$ cat config.mk
export PLATFORM = asap7
export DESIGN_NAME = stack_param
export DESIGN_NICKNAME = d
export VERILOG_FILES = /design/src/rtl/stack_pkg.sv /design/src/rtl/stack_regfile.sv /design/src/rtl/stack_param.sv
export SDC_FILE = /design/constraint.sdc
export NUM_CORES = 1
export LEC_CHECK = 0
export ABC_AREA = 1
export CAP_MARGIN = 20
export CORE_AREA = 1.5 1.5 10.1 10.3
export CORNER = TC
export CTS_BUF_LIST = BUFx4_ASAP7_75t_R
export DETAILED_ROUTE_END_ITERATION = 8
export DIE_AREA = 0 0 11.6 11.8
export DONT_BUFFER_PORTS = 1
export PLACE_DENSITY = 0.61
export SETUP_SLACK_MARGIN = 10.0
export SLEW_MARGIN = 25
export SYNTH_ARGS = -nofsm -noshare
export SYNTH_HDL_FRONTEND = slang
export SYNTH_SLANG_ARGS = --single-unit
$ cat constraint.sdc
# times in ps, capacitances in fF
create_clock -name CLK -period 692 [get_ports CLK]
set_clock_uncertainty 5 [all_clocks]
set_input_delay 69.2 -clock CLK [delete_from_list [all_inputs] [get_ports CLK]]
set_output_delay 69.2 -clock CLK [all_outputs]
set_load 5 [all_outputs]
$ cat src/rtl/stack_pkg.sv
// Shared definitions for the parametrised LIFO stack: command encodings,
// overflow/underflow policy constants and modulo pointer helpers.
package stack_pkg;

    typedef enum logic [1:0] {
        CMD_NOP  = 2'b00,
        CMD_PUSH = 2'b01,
        CMD_POP  = 2'b10,
        CMD_GET  = 2'b11
    } cmd_e;

    localparam bit POLICY_SAT  = 1'b0;
    localparam bit POLICY_WRAP = 1'b1;

    // Decrement modulo depth; depth need not be a power of two, so the
    // wrap is an explicit compare rather than bit truncation.
    function automatic int mod_dec(input int ptr, input int depth);
        return (ptr == 0) ? depth - 1 : ptr - 1;
    endfunction

    // Increment modulo depth, same reasoning as mod_dec.
    function automatic int mod_inc(input int ptr, input int depth);
        return (ptr == depth - 1) ? 0 : ptr + 1;
    endfunction

endpackage

$ cat src/rtl/stack_regfile.sv
// DEPTH x WIDTH storage for the stack: one synchronous write port, one
// combinational read port, cleared asynchronously on reset.
module stack_regfile #(
    parameter int WIDTH = 4,
    parameter int DEPTH = 5,
    parameter int AW    = 3
) (
    input  logic             clk,
    input  logic             rst,
    input  logic             we,
    input  logic [AW-1:0]    waddr,
    input  logic [WIDTH-1:0] wdata,
    input  logic [AW-1:0]    raddr,
    output logic [WIDTH-1:0] rdata
);

    logic [WIDTH-1:0] mem [DEPTH];

    // Storage array: whole array cleared on reset, single write per cycle.
    always_ff @(posedge clk or posedge rst) begin
        if (rst) begin
            for (int i = 0; i < DEPTH; i++) begin
                mem[i] <= '0;
            end
        end else if (we) begin
            mem[waddr] <= wdata;
        end
    end

    // Combinational read; callers only present addresses below DEPTH.
    assign rdata = mem[raddr];

endmodule

$ cat src/rtl/stack_param.sv
// Parametrised LIFO stack with NOP/PUSH/POP/GET commands, occupancy flags,
// an error strobe and a selectable circular or saturating policy.
// Results of a command sampled on edge N appear after edge N and hold for
// one cycle; O_VALID and ERROR are one-cycle strobes, never both high.
module stack_param
    import stack_pkg::*;
#(
    parameter int WIDTH = 4,
    parameter int DEPTH = 5,
    parameter bit WRAP  = 1'b1,
    localparam int IW   = $clog2(DEPTH),
    localparam int CW   = $clog2(DEPTH + 1)
) (
    input  logic             CLK,
    input  logic             RESET,
    input  logic [1:0]       COMMAND,
    input  logic [IW-1:0]    INDEX,
    input  logic [WIDTH-1:0] I_DATA,
    output logic [WIDTH-1:0] O_DATA,
    output logic             O_VALID,
    output logic [CW-1:0]    COUNT,
    output logic             FULL,
    output logic             EMPTY,
    output logic             ERROR
);

    localparam int DW = CW + 1;

    cmd_e             cmd;
    logic [IW-1:0]    sp, sp_n;
    logic [CW-1:0]    cnt, cnt_n;
    logic [IW-1:0]    top;
    logic [DW-1:0]    get_diff;
    logic [IW-1:0]    get_addr;
    logic             get_ok;
    logic             we;
    logic [IW-1:0]    raddr;
    logic [WIDTH-1:0] rdata;
    logic [WIDTH-1:0] data_n;
    logic             valid_n;
    logic             err_n;

    assign cmd = cmd_e'(COMMAND);
    assign top = IW'(mod_dec(int'(sp), DEPTH));

    // GET address (sp-1-INDEX) mod DEPTH, formed in CW+1 bits; for any legal
    // INDEX the sum lies in [0, 2*DEPTH-2], so one conditional subtract suffices.
    always_comb begin
        get_diff = DW'(sp) + DW'(DEPTH - 1) - DW'(INDEX);
        get_addr = (get_diff >= DW'(DEPTH)) ? IW'(get_diff - DW'(DEPTH)) : IW'(get_diff);
        get_ok   = (32'(INDEX) < DEPTH) && ((CW'(INDEX) < cnt) || (WRAP == POLICY_WRAP));
    end

    stack_regfile #(
        .WIDTH (WIDTH),
        .DEPTH (DEPTH),
        .AW    (IW)
    ) u_regfile (
        .clk   (CLK),
        .rst   (RESET),
        .we    (we),
        .waddr (sp),
        .wdata (I_DATA),
        .raddr (raddr),
        .rdata (rdata)
    );

    // Command decode: next pointer, count, write enable and result values.
    always_comb begin
        sp_n    = sp;
        cnt_n   = cnt;
        we      = 1'b0;
        raddr   = top;
        data_n  = O_DATA;
        valid_n = 1'b0;
        err_n   = 1'b0;
        case (cmd)
            CMD_PUSH: begin
                if (!FULL || (WRAP == POLICY_WRAP)) begin
                    // When full in circular mode this overwrites the oldest entry.
                    we   = 1'b1;
                    sp_n = IW'(mod_inc(int'(sp), DEPTH));
                    if (!FULL) cnt_n = cnt + CW'(1);
                end else begin
                    err_n = 1'b1;
                end
            end
            CMD_POP: begin
                if (!EMPTY || (WRAP == POLICY_WRAP)) begin
                    // Circular mode keeps reading backwards past empty.
                    data_n  = rdata;
                    sp_n    = top;
                    valid_n = 1'b1;
                    if (!EMPTY) cnt_n = cnt - CW'(1);
                end else begin
                    data_n = '0;
                    err_n  = 1'b1;
                end
            end
            CMD_GET: begin
                if (get_ok) begin
                    raddr   = get_addr;
                    data_n  = rdata;
                    valid_n = 1'b1;
                end else begin
                    data_n = '0;
                    err_n  = 1'b1;
                end
            end
            default: ;
        endcase
    end

    // Pointer, count and result registers.
    always_ff @(posedge CLK or posedge RESET) begin
        if (RESET) begin
            sp      <= '0;
            cnt     <= '0;
            O_DATA  <= '0;
            O_VALID <= 1'b0;
            ERROR   <= 1'b0;
        end else begin
            sp      <= sp_n;
            cnt     <= cnt_n;
            O_DATA  <= data_n;
            O_VALID <= valid_n;
            ERROR   <= err_n;
        end
    end

    assign COUNT = cnt;
    assign FULL  = (cnt == CW'(DEPTH));
    assign EMPTY = (cnt == '0);

endmodule

# Word-level counts from Yosys, hierarchy flattened
# Cells that the tools add are included.
# totals
n_memories	0
in_bits	11
rom_bits	0
regBits	32
latchBits	0
out_inout_bits	11
ramBits	0
word_cells	59
# classes
n_shift	0
div	0
n_bitwise	2
mux	22
n_addsub	7
multipliers	0
n_reduce_logical	6
order_cmp	5
eq_ne	7
# op_table
cell	count
2-to-1 mux 3 bit	7
bitwise mux 20 bit	1
2-to-1 mux 4 bit	4
binary-select mux 4 bit (select 3 bit)	1
demux 4 bit (select 3 bit)	1
one-hot mux 3 bit (2 select lines)	2
>= comparator 4 bit, second input constant	2
inverter 3 -> 4 bit	2
one-hot mux 4 bit (2 select lines)	1
adder 3 x 1 -> 3 bit, second input constant	2
== test 3 bit, second input constant	2
logical NOT 3 bit	2
subtractor 3 x 1 -> 3 bit, second input constant	2
adder 3 x 3 -> 4 bit, second input constant	1
== test 2 bit, second input constant	2
>= comparator 4 x 3 -> 1 bit, second input constant	1
< comparator 4 x 1 -> 1 bit, second input constant	1
2-to-1 mux 1 bit	4
inequality test 2 bit, second input constant	2
nonzero test 2 bit	2
subtractor 4 x 3 -> 4 bit	1
< comparator 3 bit, second input constant	1
AND reduction 3 bit	1
subtractor 3 bit, second input constant	1
3 further kinds	3

# Longest topological paths before layout
# Gate-level depths: netlist of the first run.
# logic_depth
word_depth	12
mapped_depth	16

# By module
# A second synthesis of the first run with hierarchy kept.
# unflattened
cells_unflattened	253
hier_area_um2	34.234
# by_module_without_submodules
module	seq_area_each_um2	instances	cells_each	area_per_inst_um2
stack_regfile	7.582	1	141	20.354
stack_param	4.549	1	112	13.880

# Least setup slack after synthesis of the first run
# Ideal clock, no wire load.
# synth_path
kind	register to register
start	register sp[0]
end	register O_DATA[0]
path_slack_ps	300.4
arrival_ps	363.2
stages_incl_launch_ff	14
t_required_ps	663.6
setup_ps	23.4
path_cell_list	DFFASRHQNx1 > BUFx4f > AND2x2 > FAx1 > BUFx2 > AOI21x1 > AO21x2 > OAI21x1 > XOR2x2 > OAI21x1 > AOI21x1 > NAND2x1 > AOI21x1 > OAI21x1
# synth_between
elab_chain_cells	12
word_cells_on_any_way	16
# synth_lines
element	line_no	text
start, declared	stack_param.sv:30	logic [IW-1:0] sp, sp_n;
start signal, assigned	stack_param.sv:123	sp <= sp_n;
adder 3 x 3 -> 4 bit	stack_param.sv:49	get_diff = DW'(sp) + DW'(DEPTH - 1) - DW'(INDEX);
subtractor 4 x 3 -> 4 bit	stack_param.sv:49	
>= comparator 4 x 3 -> 1 bit or subtractor 3 bit (tied branches)	stack_param.sv:50	get_addr = (get_diff >= DW'(DEPTH)) ? IW'(get_diff - DW'(DEPTH)) : IW'(get_diff);
2-to-1 mux 3 bit	stack_param.sv:50	
2-to-1 mux 3 bit	stack_param.sv:101	if (get_ok) begin
2-to-1 mux 3 bit *	stack_param.sv:77	case (cmd)
inverter 3 -> 4 bit (not written as such) *	stack_regfile.sv:31	assign rdata = mem[raddr];
binary-select mux 4 bit (select 3 bit) *	stack_regfile.sv:31	
2-to-1 mux 4 bit (not written as such) * (2 in a row)	stack_regfile.sv:31	
2-to-1 mux 4 bit	stack_param.sv:101	
one-hot mux 4 bit (2 select lines) *	stack_param.sv:77	
end signal, assigned	stack_param.sv:125	O_DATA <= data_n;
end, declared	stack_param.sv:19	output logic [WIDTH-1:0] O_DATA,
# Mark *: on every way between the ends. The rest lies on a longest branch, timed or not. The select of a mux whose other input is x is not followed.
# A chain may end at the register's enable or synchronous reset.

# Worst setup path after layout of the first run
# layout_path
start	register sp[0]
end	register O_DATA[3]
# Same word-level chain as after synthesis.

==> results.md, run 1 <==
- Status: completed
- WS Path Type: flop to flop
- Wire length on M2: 223 um
- Longest Clk Path Bufs: 2
- Routed M4 length: about 42 um
- WHS: 7.37 ps
- Post-CTS Resized: 0
- Crit-path max FO: 9
- Number of global-route vias before repair: about 1,800
- GPL Wtd Cong: around 0.54
- Yosys warning count: 1
- Share of post-route cells with drive strength above 1: between 10 and 15%
- Max Fclk: between 2000 and 2500 MHz
- Post-route antenna net violation count: 0
- H-tree depth: 2
- Worst EP arrival: around 500 ps
- Starting DRT DRC Count: 33
- Final Max Tran Viols: 0
- Sequential fraction of the synthesis area: 37.6%
- Sink Count: 32
- Largest net degree at the start of global routing: 33
- Final WL: roughly 550 um
- Critical Path RT: 724 ps
- Cts-stage hold buffer count: 0
- Core footprint: 74.2 um2
- CTS tree: done
- Crit end category: flop
- Most common cell after layout, fill and taps aside: NOR2x1
- Leading area contributor after synthesis: DFFASRHQNx1
- Post-synth top area share: 37.6%
- Placed cells: 336
- Row Count: 32
- Final cell count without fillers: ~340
- Initial Util: 43.5%
- Drt first pass iters: 2
- RSZ-0062 raised after global routing: false
- Worst slew pin tran: approximately 130 ps
- ANT cells: 0
- # DRC: 0
- Area growth syn-to-layout: 8.99%
- Crit path time final: 467 ps
- Avg Vias per Cell: 5.93
- Post-DP HPWL: 427 um
- Post-CTS setup buffer count: 0
- Avg Inst Size Synth: 0.128 um2
- FF+latch count, synth: 32
- Min-Delay Path Class: input pin to flop
- Maximum vdd drop: between 0.002 and 0.0025 V
- CTS Buf Count: 5
- Port bufs: 0
- Max_cap viols: 0
- Critical Path Source Type: flop
- GRT overflow: 0
- I/O pins: 22
- Die Y: roughly 12 um
- R2r setup slk: 225 ps
- Pwr Density: between 10,000 and 15,000 nW/um2
- Most frequent cells in the layout: NOR2x1 (35), INVx1 (33), DFFASRHQNx1 (32), TIEHIx1 (32), AO21x1 (30)
- Die X: 11.6 um
- Via count: around 2,000
- Cells after Synth: 252
- Root buffer cell: BUFx4
- Gr usage total: under 10%
- First-pass GRT wire length: 925 um
- Hold Violations, Final: 0
- Synth area leaders: DFFASRHQNx1 (38%), NOR2x1 (9.5%), AO21x1 (8.1%)
- Die ar.: between 100 and 150 um2
- Uppermost layer routed: M5
- Hold-critical path depth: 1
- Nets@finish: roughly 290
- Max-slew headroom: slightly below 60%
- Cell count of the worst reg-to-reg path: 12
- Part of the cycle the worst path needs: roughly two thirds
- Setup TNS: 0 ps
- Final Util: about 47%
- Endpoints failing setup: 0
- WL/cell: between 1.5 and 2 um
- Worst-Skew Late Latency: roughly 54 ps
- WL M3: approximately 260 um
- CTS clk-pin slew, worst paths: around 21 ps
- Post-Syn Area: roughly 32 um2
- Leakage: 0.0201 uW
- Distinct cells, synth: 27
[final timing paths]
check,startpoint,to
setup / recovery,sp[0]$_DFFE_PP0P_,O_DATA[3]$_DFFE_PP0P_
hold / removal,COMMAND[1],ERROR$_DFF_PP0_
setup reg to reg,sp[0]$_DFFE_PP0P_,O_DATA[3]$_DFFE_PP0P_
hold reg to reg,u_regfile.mem[6]$_DFFE_PP0P_,u_regfile.mem[6]$_DFFE_PP0P_
max in group asynchronous,RESET,u_regfile.mem[15]$_DFFE_PP0P_
min in group asynchronous,RESET,u_regfile.mem[18]$_DFFE_PP0P_
[logic make-up (layout without fill, tap and decap cells)]
family	Yosys count	in the layout	share of synthesized area [%]
adders and majority gates	1	1	0.633
xor gates and xnor gates	11	11	5.47
AOI/OAI and AO/OA	72	72	23.3
buffers and inverters	49	46	8.81
other	1	32	0.136
and+or+nand+nor	86	86	24.1
DFF	32	32	37.6
[metal layers]
| layer | vias up | global-route usage (%) |
|---|---|---|
| M1 | 812 | - |
| M2 | 1127 | 12.0 |
| M3 | 82 | 10.0 |
| M4 | 19 | 1.45 |
| M5 | 0 | 1.82 |
| M6 | 0 | 0 |
| M7 | - | 0 |
[per-stage QoR]
step	total power, uW	area [um2]	setup WS, ps
2_1_floorplan	324	33.6	300
3_3_place_gp	332	34.4	225
3_5_place_dp	333	34.4	220
4_1_cts	369	35.2	224
5_1_grt	383	35.2	197
6_report	367	35.2	225
[Yosys cell counts]
master	number
AND2x2	10
AND2x4	1
AND3x1	11
AO21x1	30
AO21x2	1
AOI21x1	15
AOI22x1	1
BUFx2	6
BUFx3	2
BUFx4f	1
BUFx6f	3
DFFASRHQNx1	32
FAx1	1
INVx1	33
INVx2	4
NAND2x1	25
NAND2x2	1
NAND3x1	1
NOR2x1	35
NOR2x2	1
OA211x2	1
OA21x2	2
OAI21x1	22
OR3x1	1
TIEHIx1	1
XNOR2x2	2
XOR2x2	9
[critical path: stages, from the launching register on]
cell	delay, ps
DFFASRHQNx1	90
AND2x2	39
FAx1	106
INVx1	31
XOR2x2	31
INVx1	11
OAI21x1	9
NAND2x1	12
AOI21x1	32
NAND2x1	32
NOR2x1	19
AOI21x1	13
OAI21x1	17
[area by class of cell]
type | count | area [um2]
clock buffers | 6 | 0.612
clock inverters | 2 | 0.146
fillers | 408 | 39.0
inverters | 37 | 1.68
multi-input cells | 170 | 17.2
flip-flops and latches | 32 | 12.1
well taps | 64 | 1.87
tie cells | 32 | 1.40
repair buffers | 1 | 0.0875
[where the power goes]
| group | internal, uW | switching (uW) | total [uW] |
|---|---|---|---|
| Combinational | 89.4 | 125 | 214 |
| Clock | 16.6 | 19.1 | 35.8 |
| Sequential | 91.0 | 25.5 | 117 |
| Total | 197 | 170 | 367 |
[sequential cells by signal (all words and copies together) (netlist names)]
register       flops
u_regfile.mem     20
COUNT              3
sp                 3
O_VALID            1
ERROR              1
O_DATA             4
(Power assumes the default switching activity.)
==> inputs of run 2 (changes only) <==
- PLACE_DENSITY: 0.61 -> 0.63
- clock period: 692 -> 400 ps (I/O delays scaled with it)
==> results.md, run 2 (synthesized netlist as in run 1, its figures left out) <==
- Max-slew headroom: 68.7% (+9.0 points)
- Max_cap viols: 0 (unchanged)
- WS Path Type: flop to flop
- Max Fclk: 2660 MHz (+24%)
- Part of the cycle the worst path needs: 93.9% (+26 points)
- Nets@finish: 307 (+5.5%)
- Reg2reg end: O_DATA[0]$_DFFE_PP0P_
- Largest Register: u_regfile.mem
- Leakage: 0.0215 uW (+7.1%)
- Post-layout power: 655 uW (+78%)
- Root buffer cell: BUFx4
- Post-DP HPWL: 440 um (+2.9%)
- Pint: 353 uW (+79%)
- Final WL: 554 um (unchanged)
- Port bufs: 0 (unchanged)
- Largest net degree at the start of global routing: 33 (unchanged)
- Starting DRT DRC Count: 44 (+33%)
- Most common cell after layout, fill and taps aside: NOR2x1
- GRT overflow: 0 (unchanged)
- Worst R2R Start: sp[0]$_DFFE_PP0P_
- Number of global-route vias before repair: 1,913 (+4.7%)
- Gr usage total: 5.18% (+0.020 points)
- Pwr Density: 17,900 nW/um2 (+72%)
- Setup TNS: 0 ps (unchanged)
- Most frequent cells in the layout: NOR2x1 (35), INVx1 (33), DFFASRHQNx1 (32), TIEHIx1 (32), AO21x1 (30)
- Initial Util: 43.5% (unchanged)
- GPL Wtd Cong: 0.534 (-0.63%)
- ANT cells: 0 (unchanged)
- Cell count of the worst reg-to-reg path: 12 (unchanged)
- Row Count: 32 (unchanged)
- Sink Count: 32 (unchanged)
- H-tree depth: 2 (unchanged)
- Largest registers: u_regfile.mem (20), O_DATA (4)
- CTS tree: done
- Final Max Tran Viols: 0 (unchanged)
- Hold Path Sink: u_regfile.mem[5]$_DFFE_PP0P_
- Die Y: 11.8 um (unchanged)
- Crit-path max FO: 5 (-4)
- WHS: 4.32 ps (-3.05 ps)
- Critical Path Source Type: flop
- Avg Vias per Cell: 5.78 (-2.5%)
- Gate power share: 61.1% (+2.6 points)
- WL/cell: 1.54 um (-4.4%)
- Worst-Skew Late Latency: 56 ps (+2 ps)
- Maximum vdd drop: 0.00353 V (+70%)
- Status: completed
- Most used routing layer: M2
- CTS Buf Count: 5 (unchanged)
- Min-Delay Path Class: input pin to flop
- Share of post-route cells with drive strength above 1: 19.6% (+5.0 points)
- Endpoints failing setup: 0 (unchanged)
- Longest Clk Path Bufs: 2 (unchanged)
- Hold Violations, Final: 0 (unchanged)
- Area growth syn-to-layout: 13.1%
- GR Util M3: 10.3% (+0.27 points)
- Worst slew pin tran: 100 ps (-29.0 ps)
- Clock Power Share: 9.2% (-0.5 points)
- Hold-critical path depth: 2 (+1)
- Crit path time final: 375 ps (-91.4 ps)
- Crit end category: flop
- Number of flip-flops under the largest register name: 20 (unchanged)
- Switch share: 46.1% (-0.19 points)
- Seq pwr share: 29.7% (-2.1 points)
- Core footprint: 74.2 um2 (unchanged)
- Drt first pass iters: 2 (unchanged)
- Die X: 11.6 um (unchanged)
- First-pass GRT wire length: 933 um (+0.86%)
- Post-route antenna net violation count: 0 (unchanged)
- Switching Power: 302 uW (+78%)
- # DRC: 0 (unchanged)
- Critical Path RT: 432 ps (-292 ps)
- I/O pins: 22 (unchanged)
- Via count: 2,081 (+2.0%)
- M2 Track Usage GR: 12.2% (+0.20 points)
- Worst EP arrival: 408 ps (-91 ps)
- R2r setup slk: 25 ps (-201 ps)
- RSZ-0062 raised after global routing: false
- CTS clk-pin slew, worst paths: 23 ps (+2 ps)
- Hold_sp: I_DATA[1]
- M4 usage in global routing: 1.27% (-0.17 points)
- Die ar.: 137 um2 (unchanged)
run 2: worst max path at each step:
stage	startpoint	to	slack [ps]	cells past startpoint
3_3_place_gp	sp[0]$_DFFE_PP0P_	O_DATA[2]$_DFFE_PP0P_	26	12
4_1_cts	sp[0]$_DFFE_PP0P_	O_DATA[0]$_DFFE_PP0P_	19	12
6_report	sp[0]$_DFFE_PP0P_	O_DATA[0]$_DFFE_PP0P_	25	12
3_5_place_dp	sp[0]$_DFFE_PP0P_	O_DATA[0]$_DFFE_PP0P_	19	12
5_1_grt	sp[0]$_DFFE_PP0P_	O_DATA[2]$_DFFE_PP0P_	10	12
2_1_floorplan	sp[0]$_DFFE_PP0P_	O_DATA[0]$_DFFE_PP0P_	13	13
run 2: power by group through the flow:
stage	registers, uW	logic (uW)	clock network [uW]
after floorplan	190	371	0
after global placement	197	391	0
after detailed placement	197	393	0
after CTS	195	397	61.5
after global routing	198	421	64.5
final	194	400	60.5
run 2: worst max-delay path, cell delays in order (launching register included):
cell	delay [ps]
DFFASRHQNx1	62
AND2x2	28
FAx1	71
INVx1	24
XOR2x2	29
INVx1	11
OAI21x1	9
NAND2x1	12
AOI21x1	35
NAND2x2	24
NOR2x1	17
AOI21x1	12
OAI21x1	14
run 2: timing repair:
action | in CTS | in global routing
setup buffers | 0 | 1
endpoints found under the hold margin | 53 | 0
gates resized for setup | 0 | 1
endpoints found under the setup margin | 0 | 4
hold buffers | 8 | 0
run 2: metrics by stage:
step           utilization, %  worst slack, ps  instances  cell area [um2]
2_1_floorplan               -             12.8        283             33.6
3_3_place_gp             47.2             26.5        343             35.0
3_5_place_dp             47.2             18.9        343             35.0
4_1_cts                  49.0             18.6        359             36.3
5_1_grt                  49.2             9.75        360             36.5
6_report                 49.2             24.6        360             36.5
run 2: layout make-up:
cell class / count / area (um2)
fillers: 424 / 37.7
multi-input cells: 170 / 17.3
flip-flops and latches: 32 / 12.1
well taps: 64 / 1.87
inverters: 37 / 1.68
tie cells: 32 / 1.40
repair buffers: 17 / 1.37
clock buffers: 5 / 0.510
clock inverters: 3 / 0.219
run 2: routing by layer:
metal / part of all wire [%] / vias up / routed length, um
M4: 6.5 / 16 / 36
M3: 48 / 80 / 264
M6: 0 / 0 / 0
M7: 0 / - / 0
M1: - / 844 / -
M5: 3.1 / 0 / 17
M2: 42 / 1141 / 235
==> inputs of run 3 (changes only) <==
--- a/config.mk
+++ b/config.mk
@@ -16,3 +16,3 @@
 export PLACE_DENSITY = 0.63
-export SETUP_SLACK_MARGIN = 10.0
+export SETUP_SLACK_MARGIN = 50.0
 export SLEW_MARGIN = 25
--- a/constraint.sdc
+++ b/constraint.sdc
@@ -5,2 +5,2 @@
 set_output_delay 40 -clock CLK [all_outputs]
-set_load 5 [all_outputs]
+set_load 2 [all_outputs]
==> results.md, run 3 (synthesized netlist as in run 1, its figures left out) <==
- WL/cell: 1.52 um (-1.5%)
- First-pass GRT wire length: 921 um (-1.3%)
- FF/Latch Area: 12.1 um2 (unchanged)
- Endpoints failing setup: 0 (unchanged)
- Crit-path max FO: 8 (+3)
- Routed M4 length: 28 um (-22%)
- Worst EP arrival: 397 ps (-11 ps)
- ANT cells: 0 (unchanged)
- Max-slew headroom: 68.4% (-0.28 points)
- GPL Wtd Cong: 0.534 (about the same)
- Maximum vdd drop: 0.00299 V (-15%)
- Critical path launch point: sp[0]$_DFFE_PP0P_
- Root buffer cell: BUFx4
- Min-Delay Path Class: input pin to flop
- Row Count: 32 (unchanged)
- Initial Util: 43.5% (unchanged)
- Critical Path Source Type: flop
- Die ar.: 137 um2 (unchanged)
- Worst-Skew Late Latency: 55 ps (about the same)
- Part of the cycle the worst path needs: 90.9% (-3.0 points)
- Status: completed
- Starting DRT DRC Count: 38 (-14%)
- WS Path Type: flop to flop
- Die X: 11.6 um (unchanged)
- Clock Power Share: 10.0% (+0.8 points)
- GRT overflow: 0 (unchanged)
- Number of flip-flops under the largest register name: 20 (unchanged)
- Port bufs: 0 (unchanged)
- I/O pins: 22 (unchanged)
- Critical path cell sequence: AND2x2 -> FAx1 -> AOI21x1 -> AO21x2 -> OAI21x1 -> NOR2x1 -> OAI21x1 -> NAND2x2 -> AND2x2 -> OAI21x1 -> NAND2x1 -> OAI21x1
- Post-DP HPWL: 436 um (-0.82%)
- Hold Violations, Final: 0 (unchanged)
- Avg Vias per Cell: 5.75 (-0.61%)
- Die Y: 11.8 um (unchanged)
- Most frequent cell on the critical path: OAI21x1
- Cell count of the worst reg-to-reg path: 12 (unchanged)
- Critical Path Sink: O_DATA[3]$_DFFE_PP0P_
- Setup TNS: 0 ps (unchanged)
- WL M3: 264 um (unchanged)
- Final Max Tran Viols: 0 (unchanged)
- Final WL: 547 um (-1.3%)
- Pint: 355 uW (+0.59%)
- Crit path time final: 364 ps (-11.9 ps)
- # DRC: 0 (unchanged)
- Post-route antenna net violation count: 0 (unchanged)
- Switching Power: 290 uW (-3.7%)
- Longest Clk Path Bufs: 2 (unchanged)
- Reg2reg end: O_DATA[3]$_DFFE_PP0P_
- CTS clk-pin slew, worst paths: 24 ps (about the same)
- Largest registers: u_regfile.mem (20), O_DATA (4)
- Multi-input logic area: 17.3 um2 (unchanged)
- Area growth syn-to-layout: 13.6%
- Worst slew pin tran: 101 ps (+0.910 ps)
- Critical Path RT: 433 ps (about the same)
- Crit end category: flop
- Leakage: 0.0218 uW (+1.1%)
- WHS: 4.49 ps (+0.169 ps)
- Largest net degree at the start of global routing: 33 (unchanged)
- Placed cells: 343 (unchanged)
- Via count: 2,074 (-0.34%)
- Drt first pass iters: 2 (unchanged)
- Core footprint: 74.2 um2 (unchanged)
- Final cell count without fillers: 361 (+0.28%)
- Seq pwr share: 30.2% (+0.5 points)
- R2r setup slk: 36 ps (+12 ps)
- Post-layout power: 645 uW (-1.4%)
- Worst R2R Start: sp[0]$_DFFE_PP0P_
- Gate power share: 59.9% (-1.2 points)
- Pwr Density: 17,600 nW/um2 (-1.8%)
- CTS tree: done
- H-tree depth: 2 (unchanged)
- Switch share: 45.0% (-1.1 points)
- Nets@finish: 308 (+0.33%)
- Sink Count: 32 (unchanged)
- Largest Register: u_regfile.mem
- Max_cap viols: 0 (unchanged)
- RSZ-0062 raised after global routing: true
- CTS Buf Count: 5 (unchanged)
- Worst path slowest cell: DFFASRHQNx1
- Most frequent cells in the layout: NOR2x1 (35), DFFASRHQNx1 (32), TIEHIx1 (32), INVx1 (32), AO21x1 (30)
- CP max stage delay: 62 ps (-9 ps)
- Wire length on M2: 238 um (+1.3%)
- Gr usage total: 5.13% (-0.050 points)
- Final-layout fill cell count: 418 (-1.4%)
- Max Fclk: 2750 MHz (+3.3%)
- Share of post-route cells with drive strength above 1: 20.2% (+0.61 points)
- Most common cell after layout, fill and taps aside: NOR2x1
- Number of global-route vias before repair: 1,905 (-0.42%)
run 3: cell types whose count changed in the layout (fill, tap and decap cells not counted), sizes merged:
cell / before / now
BUF: 22 / 23
run 3: cell type report:
type                       count  share of cell area [%]
clock buffer                   5                    1.39
clock inverter                 3                   0.756
inverter                      37                    4.62
multi-input combinational    170                    47.2
sequential                    32                    33.1
tap                           64                    5.09
tie                           32                    3.82
timing repair buffer          18                    3.98
run 3: worst max-delay path, delay by kind of cell, from the launching register on:
family	cells	cell delay (ps)
compound gates	6	132
simple gates	5	109
flops	1	62
fa+ha+maj	1	36
run 3: timing repair:
| action | 4_1_cts | 5_1_grt |
|---|---|---|
| setup buffers | 2 | 0 |
| resized for setup | 2 | 0 |
| pin swaps | 6 | 7 |
| hold endpoints to repair | 53 | 0 |
| endpoints found under the setup margin | 4 | 4 |
| gates cloned | 0 | 0 |
| hold buffers | 8 | 0 |
run 3: power groups by stage:
| stage | Combinational, uW | Sequential (uW) | Clock (uW) |
|---|---|---|---|
| 2_1_floorplan | 357 | 190 | 0 |
| 3_3_place_gp | 376 | 197 | 0 |
| 3_5_place_dp | 378 | 197 | 0 |
| 4_1_cts | 389 | 195 | 65.6 |
| 5_1_grt | 408 | 198 | 68.4 |
| 6_report | 386 | 195 | 64.4 |
run 3: stage by stage:
step                      setup slack, ps  cell area (um2)  util [%]
after floorplan                      14.4             33.7         -
after global placement               26.6             35.0      47.2
after detailed placement             18.5             35.0      47.2
after CTS                            36.7             36.6      49.4
after global routing                 19.5             36.6      49.4
final                                36.5             36.6      49.4
run 3: per-layer routing:
metal | up-vias | share of wire (%) | GRT usage, %
M1 | 846 | - | -
M2 | 1153 | 44 | 12.2
M3 | 59 | 48 | 10.1
M4 | 16 | 5.1 | 1.22
M5 | 0 | 2.7 | 1.46
M6 | 0 | 0 | 0
M7 | - | 0 | 0
run 3: worst min path at each step:
stage                          start                      endpoint  slack [ps]  cells past startpoint
final                      I_DATA[3]  u_regfile.mem[3]$_DFFE_PP0P_           4                      2
after CTS                  I_DATA[0]  u_regfile.mem[4]$_DFFE_PP0P_           4                      2
after detailed placement  COMMAND[1]               ERROR$_DFF_PP0_          40                      1
after floorplan           COMMAND[1]               ERROR$_DFF_PP0_          37                      1
after global routing       I_DATA[3]  u_regfile.mem[3]$_DFFE_PP0P_           3                      2
after global placement    COMMAND[1]               ERROR$_DFF_PP0_          41                      1
